**config.mk**
```make
export PLATFORM = asap7
export DESIGN_NAME = pwm_duty_sequencer_flat
export DESIGN_NICKNAME = d
export VERILOG_FILES = /design/src/rtl/pwm_duty_sequencer_pkg.sv /design/src/rtl/pwm_duty_sequencer_if.sv /design/src/rtl/pwm_duty_sequencer_step_timer.sv /design/src/rtl/pwm_duty_sequencer.sv /design/src/flat_wrapper.sv
export SDC_FILE = /design/constraint.sdc
export NUM_CORES = 1
export LEC_CHECK = 0
export BUFFER_PORTS_ARGS = -buffer_cell BUFx2_ASAP7_75t_R
export CAP_MARGIN = 20
export CORE_MARGIN = 0.75
export CORE_UTILIZATION = 62
export CORNER = BC
export CTS_CLUSTER_DIAMETER = 8
export DETAILED_ROUTE_END_ITERATION = 10
export PLACE_DENSITY = 0.94
export SLEW_MARGIN = 25
export SYNTH_ARGS = -nofsm -noshare
export SYNTH_HDL_FRONTEND = slang
export SYNTH_SLANG_ARGS = --single-unit
```
**constraint.sdc**
```tcl
# times in ps, capacitances in fF
create_clock -name clk -period 595 [get_ports clk]
set_input_delay 119 -clock clk [delete_from_list [all_inputs] [get_ports clk]]
set_output_delay 119 -clock clk [all_outputs]
set_load 2 [all_outputs]
```
**src/rtl/pwm_duty_sequencer_pkg.sv**
```systemverilog
// ============================================================================
// Module      : pwm_duty_sequencer_pkg
// Description : Shared state encodings and default widths for the PWM duty
//               sequencer, its step timer and neighbouring PWM blocks.
// Revision    : 1.0 - initial release
// ============================================================================
`default_nettype none

package pwm_duty_sequencer_pkg;

    localparam int DEF_DUTY_W       = 4;
    localparam int DEF_DUTY_MAX     = 10;
    localparam int DEF_INIT_TARGET  = 5;
    localparam int DEF_STEP_PERIODS = 4;

    typedef enum logic [1:0] {
        ST_OFF  = 2'd0,
        ST_RAMP = 2'd1,
        ST_HOLD = 2'd2
    } seq_state_t;

    // Counter width able to index 0..n-1, never narrower than one bit.
    function automatic int cnt_width(input int n);
        return (n <= 2) ? 1 : $clog2(n);
    endfunction

endpackage

`default_nettype wire

```
**src/rtl/pwm_duty_sequencer_if.sv**
```systemverilog
// ============================================================================
// Module      : pwm_duty_sequencer_if
// Description : Control/handshake bundle between host, debouncers, PWM counter
//               and the duty sequencer.
// Revision    : 1.0 - initial release
// ============================================================================
`default_nettype none

interface pwm_duty_sequencer_if #(
    parameter int DUTY_W = 4
);

    logic              enable;
    logic              period_end;
    logic              inc_pulse;
    logic              dec_pulse;
    logic              tgt_valid;
    logic [DUTY_W-1:0] tgt_duty;
    logic              tgt_ready;
    logic [DUTY_W-1:0] duty_out;
    logic              busy;
    logic              at_target;

    modport master (
        output enable,
        output period_end,
        output inc_pulse,
        output dec_pulse,
        output tgt_valid,
        output tgt_duty,
        input  tgt_ready,
        input  duty_out,
        input  busy,
        input  at_target
    );

    modport slave (
        input  enable,
        input  period_end,
        input  inc_pulse,
        input  dec_pulse,
        input  tgt_valid,
        input  tgt_duty,
        output tgt_ready,
        output duty_out,
        output busy,
        output at_target
    );

endinterface

`default_nettype wire

```
**src/rtl/pwm_duty_sequencer_step_timer.sv**
```systemverilog
// ============================================================================
// Module      : pwm_step_timer
// Description : Counts PWM period_end pulses and strobes once every
//               STEP_PERIODS pulses; clear_i holds the count at zero.
// Revision    : 1.0 - initial release
// ============================================================================
`default_nettype none

module pwm_step_timer
    import pwm_duty_sequencer_pkg::*;
#(
    parameter int STEP_PERIODS = DEF_STEP_PERIODS
) (
    input  logic clk,
    input  logic rst,
    input  logic clear_i,
    input  logic tick_i,
    output logic step_o
);

    localparam int               CNT_W = cnt_width(STEP_PERIODS);
    localparam logic [CNT_W-1:0] LAST  = CNT_W'(STEP_PERIODS - 1);

    logic [CNT_W-1:0] count_q;
    logic [CNT_W-1:0] count_d;

    always_comb begin
        count_d = count_q;
        step_o  = 1'b0;
        if (clear_i) begin
            count_d = '0;
        end else if (tick_i) begin
            if (count_q == LAST) begin
                count_d = '0;
                step_o  = 1'b1;
            end else begin
                count_d = count_q + 1'b1;
            end
        end
    end

    always_ff @(posedge clk) begin
        if (rst) begin
            count_q <= '0;
        end else begin
            count_q <= count_d;
        end
    end

endmodule

`default_nettype wire

```
**src/rtl/pwm_duty_sequencer.sv**
```systemverilog
// ============================================================================
// Module      : pwm_duty_sequencer
// Description : Owns the PWM duty value; ramps it toward a button/host target
//               one count per STEP_PERIODS periods, only at period boundaries.
// Revision    : 1.0 - initial release
// ============================================================================
`default_nettype none

module pwm_duty_sequencer
    import pwm_duty_sequencer_pkg::*;
#(
    parameter int DUTY_W       = DEF_DUTY_W,
    parameter int DUTY_MAX     = DEF_DUTY_MAX,
    parameter int INIT_TARGET  = DEF_INIT_TARGET,
    parameter int STEP_PERIODS = DEF_STEP_PERIODS
) (
    input  logic                 clk,
    input  logic                 rst,
    pwm_duty_sequencer_if.slave  seq_if
);

    localparam logic [DUTY_W-1:0] MAX_D  = DUTY_W'(DUTY_MAX);
    localparam logic [DUTY_W-1:0] INIT_D = DUTY_W'(INIT_TARGET);

    seq_state_t        state_q;
    seq_state_t        state_d;
    logic [DUTY_W-1:0] target_q;
    logic [DUTY_W-1:0] target_d;
    logic [DUTY_W-1:0] duty_q;
    logic [DUTY_W-1:0] duty_d;

    logic [DUTY_W-1:0] w_goal;
    logic              w_ready;
    logic              w_host_xfer;
    logic              w_step;

    assign w_goal      = seq_if.enable ? target_q : '0;
    assign w_ready     = (state_q != ST_RAMP);
    assign w_host_xfer = seq_if.tgt_valid & w_ready;

    // Timer only runs while ramping, so every RAMP entry starts from zero.
    pwm_step_timer #(
        .STEP_PERIODS (STEP_PERIODS)
    ) u_step_timer (
        .clk     (clk),
        .rst     (rst),
        .clear_i (state_q != ST_RAMP),
        .tick_i  (seq_if.period_end),
        .step_o  (w_step)
    );

    always_comb begin
        target_d = target_q;
        if (w_host_xfer) begin
            target_d = (seq_if.tgt_duty > MAX_D) ? MAX_D : seq_if.tgt_duty;
        end else if (seq_if.inc_pulse && !seq_if.dec_pulse) begin
            if (target_q < MAX_D) begin
                target_d = target_q + 1'b1;
            end
        end else if (seq_if.dec_pulse && !seq_if.inc_pulse) begin
            if (target_q != '0) begin
                target_d = target_q - 1'b1;
            end
        end
    end

    always_comb begin
        state_d = state_q;
        duty_d  = duty_q;
        case (state_q)
            ST_OFF: begin
                duty_d = '0;
                if (seq_if.enable) begin
                    state_d = (w_goal != '0) ? ST_RAMP : ST_HOLD;
                end
            end
            ST_RAMP: begin
                if (w_step) begin
                    // Direction is re-evaluated every step so a moved goal reverses cleanly.
                    if (w_goal > duty_q) begin
                        duty_d = duty_q + 1'b1;
                    end else if (w_goal < duty_q) begin
                        duty_d = duty_q - 1'b1;
                    end
                    if (duty_d == w_goal) begin
                        state_d = seq_if.enable ? ST_HOLD : ST_OFF;
                    end
                end
            end
            ST_HOLD: begin
                if (w_goal != duty_q) begin
                    state_d = ST_RAMP;
                end else if (!seq_if.enable && (duty_q == '0)) begin
                    state_d = ST_OFF;
                end
            end
            default: begin
                state_d = ST_OFF;
                duty_d  = '0;
            end
        endcase
    end

    always_ff @(posedge clk) begin
        if (rst) begin
            state_q  <= ST_OFF;
            target_q <= INIT_D;
            duty_q   <= '0;
        end else begin
            state_q  <= state_d;
            target_q <= target_d;
            duty_q   <= duty_d;
        end
    end

    assign seq_if.tgt_ready = w_ready;
    assign seq_if.duty_out  = duty_q;
    assign seq_if.busy      = (state_q == ST_RAMP);
    assign seq_if.at_target = (state_q == ST_HOLD) & seq_if.enable;

endmodule

`default_nettype wire
```
**src/flat_wrapper.sv**
```systemverilog
// flat-port wrapper written by rule: the top's interface ports become plain ports
module pwm_duty_sequencer_flat import pwm_duty_sequencer_pkg::*;
#(
    parameter int DUTY_W       = DEF_DUTY_W,
    parameter int DUTY_MAX     = DEF_DUTY_MAX,
    parameter int INIT_TARGET  = DEF_INIT_TARGET,
    parameter int STEP_PERIODS = DEF_STEP_PERIODS
)
  (clk, rst, seq_if_enable, seq_if_period_end, seq_if_inc_pulse, seq_if_dec_pulse, seq_if_tgt_valid, seq_if_tgt_duty, seq_if_tgt_ready, seq_if_duty_out, seq_if_busy, seq_if_at_target);
  pwm_duty_sequencer_if #(.DUTY_W(DUTY_W)) seq_if_i ();
  input  logic clk;
  input  logic rst;
  input wire logic [$bits(seq_if_i.enable)-1:0] seq_if_enable;
  input wire logic [$bits(seq_if_i.period_end)-1:0] seq_if_period_end;
  input wire logic [$bits(seq_if_i.inc_pulse)-1:0] seq_if_inc_pulse;
  input wire logic [$bits(seq_if_i.dec_pulse)-1:0] seq_if_dec_pulse;
  input wire logic [$bits(seq_if_i.tgt_valid)-1:0] seq_if_tgt_valid;
  input wire logic [$bits(seq_if_i.tgt_duty)-1:0] seq_if_tgt_duty;
  output wire logic [$bits(seq_if_i.tgt_ready)-1:0] seq_if_tgt_ready;
  output wire logic [$bits(seq_if_i.duty_out)-1:0] seq_if_duty_out;
  output wire logic [$bits(seq_if_i.busy)-1:0] seq_if_busy;
  output wire logic [$bits(seq_if_i.at_target)-1:0] seq_if_at_target;
  assign seq_if_i.enable = seq_if_enable;
  assign seq_if_i.period_end = seq_if_period_end;
  assign seq_if_i.inc_pulse = seq_if_inc_pulse;
  assign seq_if_i.dec_pulse = seq_if_dec_pulse;
  assign seq_if_i.tgt_valid = seq_if_tgt_valid;
  assign seq_if_i.tgt_duty = seq_if_tgt_duty;
  assign seq_if_tgt_ready = seq_if_i.tgt_ready;
  assign seq_if_duty_out = seq_if_i.duty_out;
  assign seq_if_busy = seq_if_i.busy;
  assign seq_if_at_target = seq_if_i.at_target;
  pwm_duty_sequencer #(.DUTY_W(DUTY_W), .DUTY_MAX(DUTY_MAX), .INIT_TARGET(INIT_TARGET), .STEP_PERIODS(STEP_PERIODS)) u_core (.clk(clk), .rst(rst), .seq_if(seq_if_i));
endmodule
```
==> impl_metrics.py, run 1 <==
metrics = {
    "drt": {
        "dr.pass1.iters": 2,
        "vias": 1428,
        "wl_per_cell_um": 1.66,
        "first_iter_violations": 76,
        "viasPerCell": 7.00,
        "ant_nets": 0,
        "wl_um": 339,
        "drc": 0,
    },
    "cts": {
        "insertion_delay_ps": 31,
        "cts_inserted_buffers": 3,
        "cts_post_setup_buffers_inserted": 0,
        "cts_hold_buf": 0,
        "cts.clk_slew.worst_paths_ps": 18,
        "cts_tree": "built",
        "cts_buffer_depth": 2,
        "ctsHtreeMaxLevel": 1,
        "cts_resized": 0,
        "root_buffer": "BUFx2",
        "cts.sinks": 12,
    },
    "critical_path": {
        "critical_path.cell_chain": "BUFx2, INVx1, OR3x1, AO22x2, OR3x2, AO32x1, XNOR2x1, OR4x1, AOI21x1",
        "cp_max_fo": 12,
        "timing.critical_path.to": "u_core.state_q[1]",
        "cpMaxStageDelayCell": "AO32x1",
        "startpoint": "seq_if_enable",
        "r2r_slack_ps": 341,
        "crit_required_ps": 616,
        "r2r-end": "u_core.state_q[1]",
        "r2r_start": "u_core.seq_if.duty_out[0]",
        "crit_path_end_kind": "flop",
        "crit_buf_inv": 2,
        "start_kind": "input port",
        "timing.setup.critical_path_class": "input port to flop",
        "worstSetupPathDepth": 9,
        "cp_data_arrival_time_ps": 334,
        "path_delay_family": "simple AND/OR/NAND/NOR gates",
        "rr_worst_depth": 8,
        "cp_slowest_stage_delay_ps": 32,
    },
    "logic_synthesis": {
        "ys_ff_latch": 12,
        "synthXorXnorAreaFrac_pct": 9.85,
        "synth_simple_gate_area_share_pct": 26.7,
        "netlist_instances": 151,
        "ys_seq_area_share_pct": 19.4,
        "synthTopCellsByArea": "DFFHQNx1 19%, XNOR2x2 8.9%, AO21x1 6.3%",
        "syn_avg_cell_area_um2": 0.120,
        "synth_top_area_share_pct": 19.4,
        "synth_top_cell_by_area": "DFFHQNx1",
        "synth_fa_ha_area_share_pct": 1.13,
        "yosysWarnings": 1,
        "synth_comb_area_leader": "compound AO/OA/AOI/OAI gates",
        "synth_compound_area_share_pct": 33.3,
        "syn_area_um2": 18.1,
        "synth_nets": 163,
        "yosysUniqueCellTypes": 40,
    },
    "power_and_ir_drop": {
        "pwr-share-seq_pct": 28.8,
        "p_leak_nw": 12.9,
        "swShare_pct": 40.4,
        "clkPwrFrac_pct": 12.9,
        "switching_power_mw": 0.0691,
        "total_power_mw": 0.171,
        "power-per-cell-area_nw_per_um2": 8510,
        "combinationalPowerShare_pct": 58.3,
        "internal_power_mw": 0.102,
        "ir_worst_vdd_uv": 4410,
    },
    "placed_design": {
        "numPortBuffers": 17,
        "dp_hpwl_um": 280,
        "gp_congestion": 0.525,
        "place_ws_ps": 250,
        "placedCellCount": 200,
        "placed_cell_area_um2": 19.7,
    },
    "finish": {
        "n_antenna_cell": 0,
        "drive_above_1_share_pct": 45.2,
        "utilization_pct": 73.2,
        "stdcell_count": 204,
        "stdcell_area_um2": 20.1,
        "area_growth_pct": 11.1,
        "fin_nets": 179,
    },
    "die": {
        "core-area_um2": 27.4,
        "die-area_um2": 47.6,
        "die_y_um": 6.90,
        "die_w_um": 6.90,
        "rows": 19,
        "initial_utilization_pct": 65.9,
        "io_pins": 18,
    },
    "timing": {
        "holdWs_ps": 46.5,
        "slew_headroom_pct": 80.3,
        "setup_viol": 0,
        "fin_skew_ps": 1.68,
        "max_freq_mhz": 3200,
        "rsz0062_at_grt": "no",
        "setup_ws_ps": 283,
        "period_minus_slack_ps": 312,
        "setup-tns-final_ps": 0,
        "drv_slew": 0,
        "worst_pin_slew_ps": 63.1,
        "post-route-period-util_pct": 52.5,
        "finalHoldViolations": 0,
    },
    "hold_path": {
        "min_path_type": "flop to flop",
        "worstHoldStart": "u_core.u_step_timer.count_q[1]",
    },
    "global_routing": {
        "grt_pass1_wl_um": 586,
        "grt_max_degree": 13,
        "grt_overflow_total": 0,
        "grt_use_total_pct": 9.28,
        "grt_pass1_vias": 1402,
    },
    "job": {
        "cap_violations": 0,
    },
    "status": {
        "outcome": "completed",
    },
}
-- how the worst min path moves through the flow --
stage                                      to  slack [ps]  cells after the start
2_1_floorplan  u_core.u_step_timer.count_q[1]          44                      2
3_3_place_gp   u_core.u_step_timer.count_q[1]          45                      2
3_5_place_dp   u_core.u_step_timer.count_q[1]          46                      2
4_1_cts        u_core.u_step_timer.count_q[1]          46                      2
5_1_grt        u_core.u_step_timer.count_q[1]          48                      2
6_report       u_core.u_step_timer.count_q[1]          46                      2
-- layer usage --
metal / track usage (%) / wire length (µm)
M7: 0 / 0
M6: 0 / 0
M5: 2.50 / 7
M4: 2.42 / 31
M3: 20.3 / 179
M2: 19.5 / 120
-- power by group through the flow --
| stage | logic (mW) | clock network, mW | registers (mW) |
|---|---|---|---|
| floorplan | 0.0916 | 0 | 0.0466 |
| global placement | 0.0973 | 0 | 0.0502 |
| detailed placement | 0.0991 | 0 | 0.0501 |
| CTS | 0.0993 | 0.0219 | 0.0491 |
| global route | 0.104 | 0.0227 | 0.0497 |
| finish | 0.0996 | 0.0221 | 0.0492 |
-- cell families (layout without fill, tap and decap cells) --
kind of cell             after synthesis  in the layout
AO/OA/AOI/OAI                         50             50
adder cells (fa/ha/maj)                1              1
AND/OR/NAND/NOR                       51             51
flip-flops                            12             12
buffers and inverters                 26             41
XOR/XNOR                              11             11
-- registers in the layout, indices dropped and copies added, names as in the netlist --
name,cells
u_core.state_q,2
u_core.u_step_timer.count_q,2
u_core.seq_if.duty_out,4
u_core.target_q,4
-- synthesized netlist by cell type (all sizes together) --
master and instances:
INV 20, AO21 14, DFFHQN 12, AND2 11, XNOR2 11, AND3 9, OA21 9, NAND2 7
NOR2 7, OR3 7, BUF 6, OA211 5, AO221 3, OA22 3, OAI21 3, OAI22 3
OR4 3, AO32 2, AOI21 2, OA31 2, OR2 2, OR5 2, AND4 1, AO22 1
AO31 1, AOI211 1, AOI22 1, FA 1, NAND3 1, NOR3 1
-- layout by cell type, fill, tap and decap left out, types with 2 or more instances in the layout --
cell and instances:
BUFx2 20, INVx1 14, AO21x1 13, DFFHQNx1 12, AND2x2 10, XNOR2x2 10
OA21x2 9, AND3x1 8, NAND2x1 7, NOR2x1 7, OR3x1 5, OA211x2 5
INVx2 3, OA22x2 3, OAI21x1 3, OR4x1 3, OAI22x1 3, AO221x1 3
INVx3 2, OR2x2 2, OR5x1 2, OR3x2 2, OA31x2 2, AO32x1 2
AOI21x1 2
-- worst reg2reg max path: stages (launching register included) --
cell and delay, ps:
DFFHQNx1 63, INVx3 19, AO21x1 21, AO22x2 22, OR3x2 31, AO32x1 32
XNOR2x1 19, OR4x1 28, AOI21x1 9
-- final cells by class --
class	instances	area [µm²]
clock buffers	4	0.335
fillers	144	7.35
well taps	38	1.11
flip-flops and latches	12	3.50
repair buffers	17	1.24
inverters	20	1.08
multi-input cells	113	12.8
Note: power is estimated with default switching activity, not from simulation.
==> run 2: changes to the inputs <==
--- a/config.mk
+++ b/config.mk
@@ -8,11 +8,11 @@
 export BUFFER_PORTS_ARGS = -buffer_cell BUFx2_ASAP7_75t_R
 export CAP_MARGIN = 20
 export CORE_MARGIN = 0.75
-export CORE_UTILIZATION = 62
+export CORE_UTILIZATION = 52
 export CORNER = BC
 export CTS_CLUSTER_DIAMETER = 8
 export DETAILED_ROUTE_END_ITERATION = 10
-export PLACE_DENSITY = 0.94
+export PLACE_DENSITY = 0.85
 export SLEW_MARGIN = 25
 export SYNTH_ARGS = -nofsm -noshare
 export SYNTH_HDL_FRONTEND = slang
==> constraint.sdc (replaced) <==
# times in ps, capacitances in fF
create_clock -name clk -period 279 [get_ports clk]
set_input_delay 55.8 -clock clk [delete_from_list [all_inputs] [get_ports clk]]
set_output_delay 55.8 -clock clk [all_outputs]
set_load 2 [all_outputs]
==> impl_metrics.py, run 2 (synthesized netlist as in run 1, its figures left out) <==
metrics = {
    "status": {
        "outcome": "completed",
    },
    "critical_path": {
        "crit_buf_inv": 1,
        "critical_path.cell_chain": "INVx3, AO21x1, AO22x2, OR3x2, AO32x1, XNOR2x1, OR4x1, AOI21x1",
        "path_delay_family": "compound AO/OA/AOI/OAI gates",
        "start_kind": "flop",
        "crit_path_end_kind": "flop",
        "rr_worst_depth": 8,
        "cp_slowest_stage_delay_ps": 63,
        "cpMaxStageDelayCell": "DFFHQNx1",
        "worstSetupPathDepth": 8,
        "r2r-end": "u_core.state_q[1]",
        "startpoint": "u_core.seq_if.duty_out[0]",
        "cp_max_fo": 8,
        "r2r_start": "u_core.seq_if.duty_out[0]",
        "cp_data_arrival_time_ps": 273,
        "timing.setup.critical_path_class": "flop to flop",
        "crit_required_ps": 299,
        "r2r_slack_ps": 26,
    },
    "power_and_ir_drop": {
        "power-per-cell-area_nw_per_um2": 17900,
        "p_leak_nw": 13.0,
        "ir_worst_vdd_uv": 9500,
    },
    "drt": {
        "ant_nets": 0,
        "wl_per_cell_um": 1.60,
        "vias": 1405,
        "wl_um": 334,
        "first_iter_violations": 27,
        "dr.pass1.iters": 4,
        "drc": 0,
        "viasPerCell": 6.72,
    },
    "global_routing": {
        "grt_pass1_wl_um": 578,
        "grt_pass1_vias": 1407,
        "grt_use_total_pct": 8.50,
        "grt_overflow_total": 0,
        "grt_max_degree": 10,
    },
    "die": {
        "die-area_um2": 54.7,
        "die_w_um": 7.39,
        "initial_utilization_pct": 54.1,
        "io_pins": 18,
        "die_y_um": 7.39,
        "rows": 21,
        "core-area_um2": 33.4,
    },
    "cts": {
        "cts_inserted_buffers": 3,
        "cts.sinks": 12,
        "cts_resized": 0,
        "cts_post_setup_buffers_inserted": 0,
        "cts.clk_slew.worst_paths_ps": 18,
        "cts_buffer_depth": 2,
        "insertion_delay_ps": 31,
        "ctsHtreeMaxLevel": 1,
        "cts_tree": "built",
        "cts_hold_buf": 0,
        "root_buffer": "BUFx2",
    },
    "timing": {
        "max_freq_mhz": 3950,
        "period_minus_slack_ps": 253,
        "post-route-period-util_pct": 90.8,
        "finalHoldViolations": 0,
        "rsz0062_at_grt": "no",
        "worst_pin_slew_ps": 61.2,
        "setup-tns-final_ps": 0,
        "slew_headroom_pct": 80.9,
        "setup_viol": 0,
        "drv_slew": 0,
        "holdWs_ps": 41.9,
        "fin_skew_ps": 2.33,
    },
    "placed_design": {
        "dp_hpwl_um": 281,
        "numPortBuffers": 17,
        "gp_congestion": 0.543,
        "placedCellCount": 205,
        "placed_cell_area_um2": 19.9,
    },
    "finish": {
        "area_growth_pct": 12.3,
        "fin_nets": 180,
        "mostFrequentLayoutCells": "20 x BUFx2, 14 x INVx1, 13 x AO21x1",
        "stdcell_count": 209,
        "stdcell_area_um2": 20.3,
        "layout_commonest_cell": "BUFx2",
        "n_antenna_cell": 0,
        "drive_above_1_share_pct": 45.5,
        "fillers": 188,
    },
    "job": {
        "cap_violations": 0,
    },
    "hold_path": {
        "min_path_type": "input port to flop",
        "worstHoldStart": "rst",
        "holdPathEnd": "u_core.state_q[1]",
        "min_delay_path_depth": 2,
    },
}
## run 2: cell count changes in the layout (fill, tap and decap cells not counted), sizes merged
cell | previous run | this run
BUF | 21 | 22
## run 2: worst reg2reg max path: stages, from the launching register on
cell      delay, ps
DFFHQNx1         63
INVx3            17
AO21x1           22
AO22x2           22
OR3x2            31
AO32x1           32
XNOR2x1          19
OR4x1            28
AOI21x1           9
## run 2: worst max-delay path by stage
stage / to
floorplan: u_core.state_q[1]
global placement: u_core.state_q[1]
detailed placement: u_core.state_q[1]
CTS: u_core.state_q[1]
global route: u_core.state_q[1]
finish: u_core.state_q[1]
## run 2: final cells by class
class | instances | area [µm²] | area share [%]
multi-input cells | 113 | 12.8 | 63.2
flip-flops and latches | 12 | 3.50 | 17.3
repair buffers | 18 | 1.33 | 6.54
well taps | 42 | 1.22 | 6.04
inverters | 20 | 1.08 | 5.32
clock buffers | 4 | 0.335 | 1.65
## run 2: layer usage
layer / share of wire (%) / global-route usage (%) / routed length [µm] / up-vias
M3: 51 / 19.2 / 172 / 94
M5: 2.7 / 1.77 / 9 / 0
M7: 0 / 0 / 0 / -
M1: - / - / - / 563
M6: 0 / 0 / 0 / 0
M2: 35 / 16.9 / 117 / 735
M4: 10 / 3.14 / 34 / 13
## run 2: through the flow
| stage | total power [mW] | setup WS (ps) | util [%] |
|---|---|---|---|
| 2_1_floorplan | 0.295 | 32.2 | - |
| 3_3_place_gp | 0.316 | 13.1 | 59.8 |
| 3_5_place_dp | 0.319 | 9.37 | 59.8 |
| 4_1_cts | 0.363 | 28.2 | 60.8 |
| 5_1_grt | 0.376 | 19.4 | 60.8 |
| 6_report | 0.363 | 25.5 | 60.8 |
## run 2: power breakdown
| group | internal [mW] | switching [mW] | leakage, nW | total [mW] |
|---|---|---|---|---|
| Sequential | 0.0839 | 0.0210 | 1.92 | 0.105 |
| Combinational | 0.110 | 0.102 | 10.9 | 0.212 |
| Clock | 0.0231 | 0.0224 | 0.217 | 0.0455 |
| Total | 0.217 | 0.145 | 13.0 | 0.363 |
==> run 3: changes to the inputs <==
--- a/config.mk
+++ b/config.mk
@@ -10,9 +10,8 @@
 export CORE_MARGIN = 0.75
 export CORE_UTILIZATION = 52
 export CORNER = BC
-export CTS_CLUSTER_DIAMETER = 8
 export DETAILED_ROUTE_END_ITERATION = 10
-export PLACE_DENSITY = 0.85
+export PLACE_DENSITY_LB_ADDON = 0.12
 export SLEW_MARGIN = 25
 export SYNTH_ARGS = -nofsm -noshare
 export SYNTH_HDL_FRONTEND = slang
==> constraint.sdc (replaced) <==
# times in ps, capacitances in fF
create_clock -name clk -period 210 [get_ports clk]
set_input_delay 42 -clock clk [delete_from_list [all_inputs] [get_ports clk]]
set_output_delay 42 -clock clk [all_outputs]
set_load 2 [all_outputs]
==> impl_metrics.py, run 3 (synthesized netlist as in run 1, its figures left out) <==
metrics = {
    "cts": {
        "ctsHtreeMaxLevel": 1,
        "cts_inserted_buffers": 3,
        "cts_resized": 0,
        "cts_hold_buf": 0,
        "root_buffer": "BUFx2",
        "insertion_delay_ps": 31,
        "cts.clk_slew.worst_paths_ps": 18,
        "cts_buffer_depth": 2,
        "cts_tree": "built",
        "cts.sinks": 12,
    },
    "timing": {
        "max_freq_mhz": 4340,
        "holdWs_ps": 27.2,
        "post-route-period-util_pct": 110,
        "rsz0062_at_grt": "yes",
        "fin_skew_ps": 2.41,
        "finalHoldViolations": 0,
        "setup_viol": 4,
        "drv_slew": 0,
        "slew_headroom_pct": 86.0,
        "setup_ws_ps": -20.5,
        "worst_pin_slew_ps": 44.8,
        "setup-tns-final_ps": -53.1,
        "period_minus_slack_ps": 231,
    },
    "global_routing": {
        "grt_use_total_pct": 8.95,
        "grt_max_degree": 9,
        "grt_overflow_total": 0,
        "grt_pass1_vias": 1408,
        "grt_pass1_wl_um": 602,
    },
    "finish": {
        "n_antenna_cell": 0,
        "area_growth_pct": 27.2,
        "fin_nets": 210,
        "stdcell_area_um2": 23.0,
        "drive_above_1_share_pct": 54.3,
        "layout_commonest_cell": "BUFx3",
        "mostFrequentLayoutCells": "30 x BUFx3, 20 x BUFx2, 14 x INVx1",
        "utilization_pct": 68.9,
        "stdcell_count": 239,
    },
    "critical_path": {
        "critical_path.cell_chain": "INVx8, AND2x4, XNOR2x2, OR3x2, AO32x1, XNOR2x1, OR4x1, AOI21x1",
        "r2r-end": "u_core.state_q[1]",
        "start_kind": "flop",
        "crit_path_end_kind": "flop",
        "r2r_start": "u_core.target_q[3]",
        "cp_max_fo": 5,
        "r2r_slack_ps": -21,
        "cp_data_arrival_time_ps": 253,
        "timing.setup.critical_path_class": "flop to flop",
        "crit_required_ps": 232,
        "cp_slowest_stage_delay_ps": 54,
        "cpMaxStageDelayCell": "DFFHQNx2",
        "rr_worst_depth": 8,
    },
    "hold_path": {
        "min_delay_path_depth": 2,
        "holdPathEnd": "u_core.state_q[1]",
        "min_path_type": "input port to flop",
        "worstHoldStart": "rst",
    },
    "drt": {
        "wl_um": 365,
        "route.m4.wl_um": 22,
        "wl_m2_um": 137,
        "viasPerCell": 6.30,
        "first_iter_violations": 45,
        "wl_per_cell_um": 1.53,
        "wl_m3_um": 198,
        "vias": 1505,
        "ant_nets": 0,
        "drc": 0,
        "dr.pass1.iters": 4,
    },
    "power_and_ir_drop": {
        "p_leak_nw": 16.2,
        "total_power_mw": 0.534,
        "ir_worst_vdd_uv": 10300,
        "power-per-cell-area_nw_per_um2": 23200,
    },
    "die": {
        "initial_utilization_pct": 54.1,
        "die_w_um": 7.39,
        "rows": 21,
        "core-area_um2": 33.4,
        "die_y_um": 7.39,
        "io_pins": 18,
        "die-area_um2": 54.7,
    },
    "placed_design": {
        "numPortBuffers": 17,
        "place_ws_ps": -31.4,
        "placedCellCount": 231,
        "placed_cell_area_um2": 22.2,
        "dp_hpwl_um": 314,
        "gp_congestion": 0.520,
    },
    "status": {
        "outcome": "finished, violations left",
        "violations": "setup timing",
    },
    "job": {
        "cap_violations": 0,
    },
}
run 3: how the worst max path moves through the flow:
stage / startpoint / to / slack (ps)
detailed placement: seq_if_enable / u_core.state_q[0] / -31
CTS: u_core.target_q[3] / u_core.state_q[1] / -19
global route: u_core.target_q[3] / u_core.state_q[1] / -25
global placement: seq_if_enable / u_core.state_q[0] / -30
floorplan: u_core.target_q[3] / u_core.state_q[1] / -21
finish: u_core.target_q[3] / u_core.state_q[1] / -21
run 3: worst max-delay path: cells and delay by family, from the launching register on:
family          cells  cell delay, ps
simple gates        3              72
flops               1              54
xor+xnor            2              49
compound gates      2              36
buf+inv             1               8
run 3: layout make-up:
type / count / area [µm²]
clock buffers: 4 / 0.335
well taps: 42 / 1.22
fillers: 223 / 10.4
flip-flops and latches: 12 / 3.51
multi-input cells: 113 / 12.8
inverters: 20 / 1.08
repair buffers: 48 / 4.01
run 3: routing by layer:
metal	vias to the layer above	track usage, %	share of wire [%]
M1	623	-	-
M2	816	18.0	38
M3	54	20.6	54
M4	12	2.25	6.0
M5	0	2.19	1.9
M6	0	0	0
M7	-	0	0
run 3: timing repair:
action | CTS | global route
setup endpoints to repair | 3 | 6
pin swaps | 4 | 5
setup buffers | 3 | 1
cloned | 0 | 0
run 3: report_power, final:
part           internal, mW  switching (mW)
Combinational         0.186           0.158
Sequential            0.112          0.0173
Clock                0.0306          0.0301
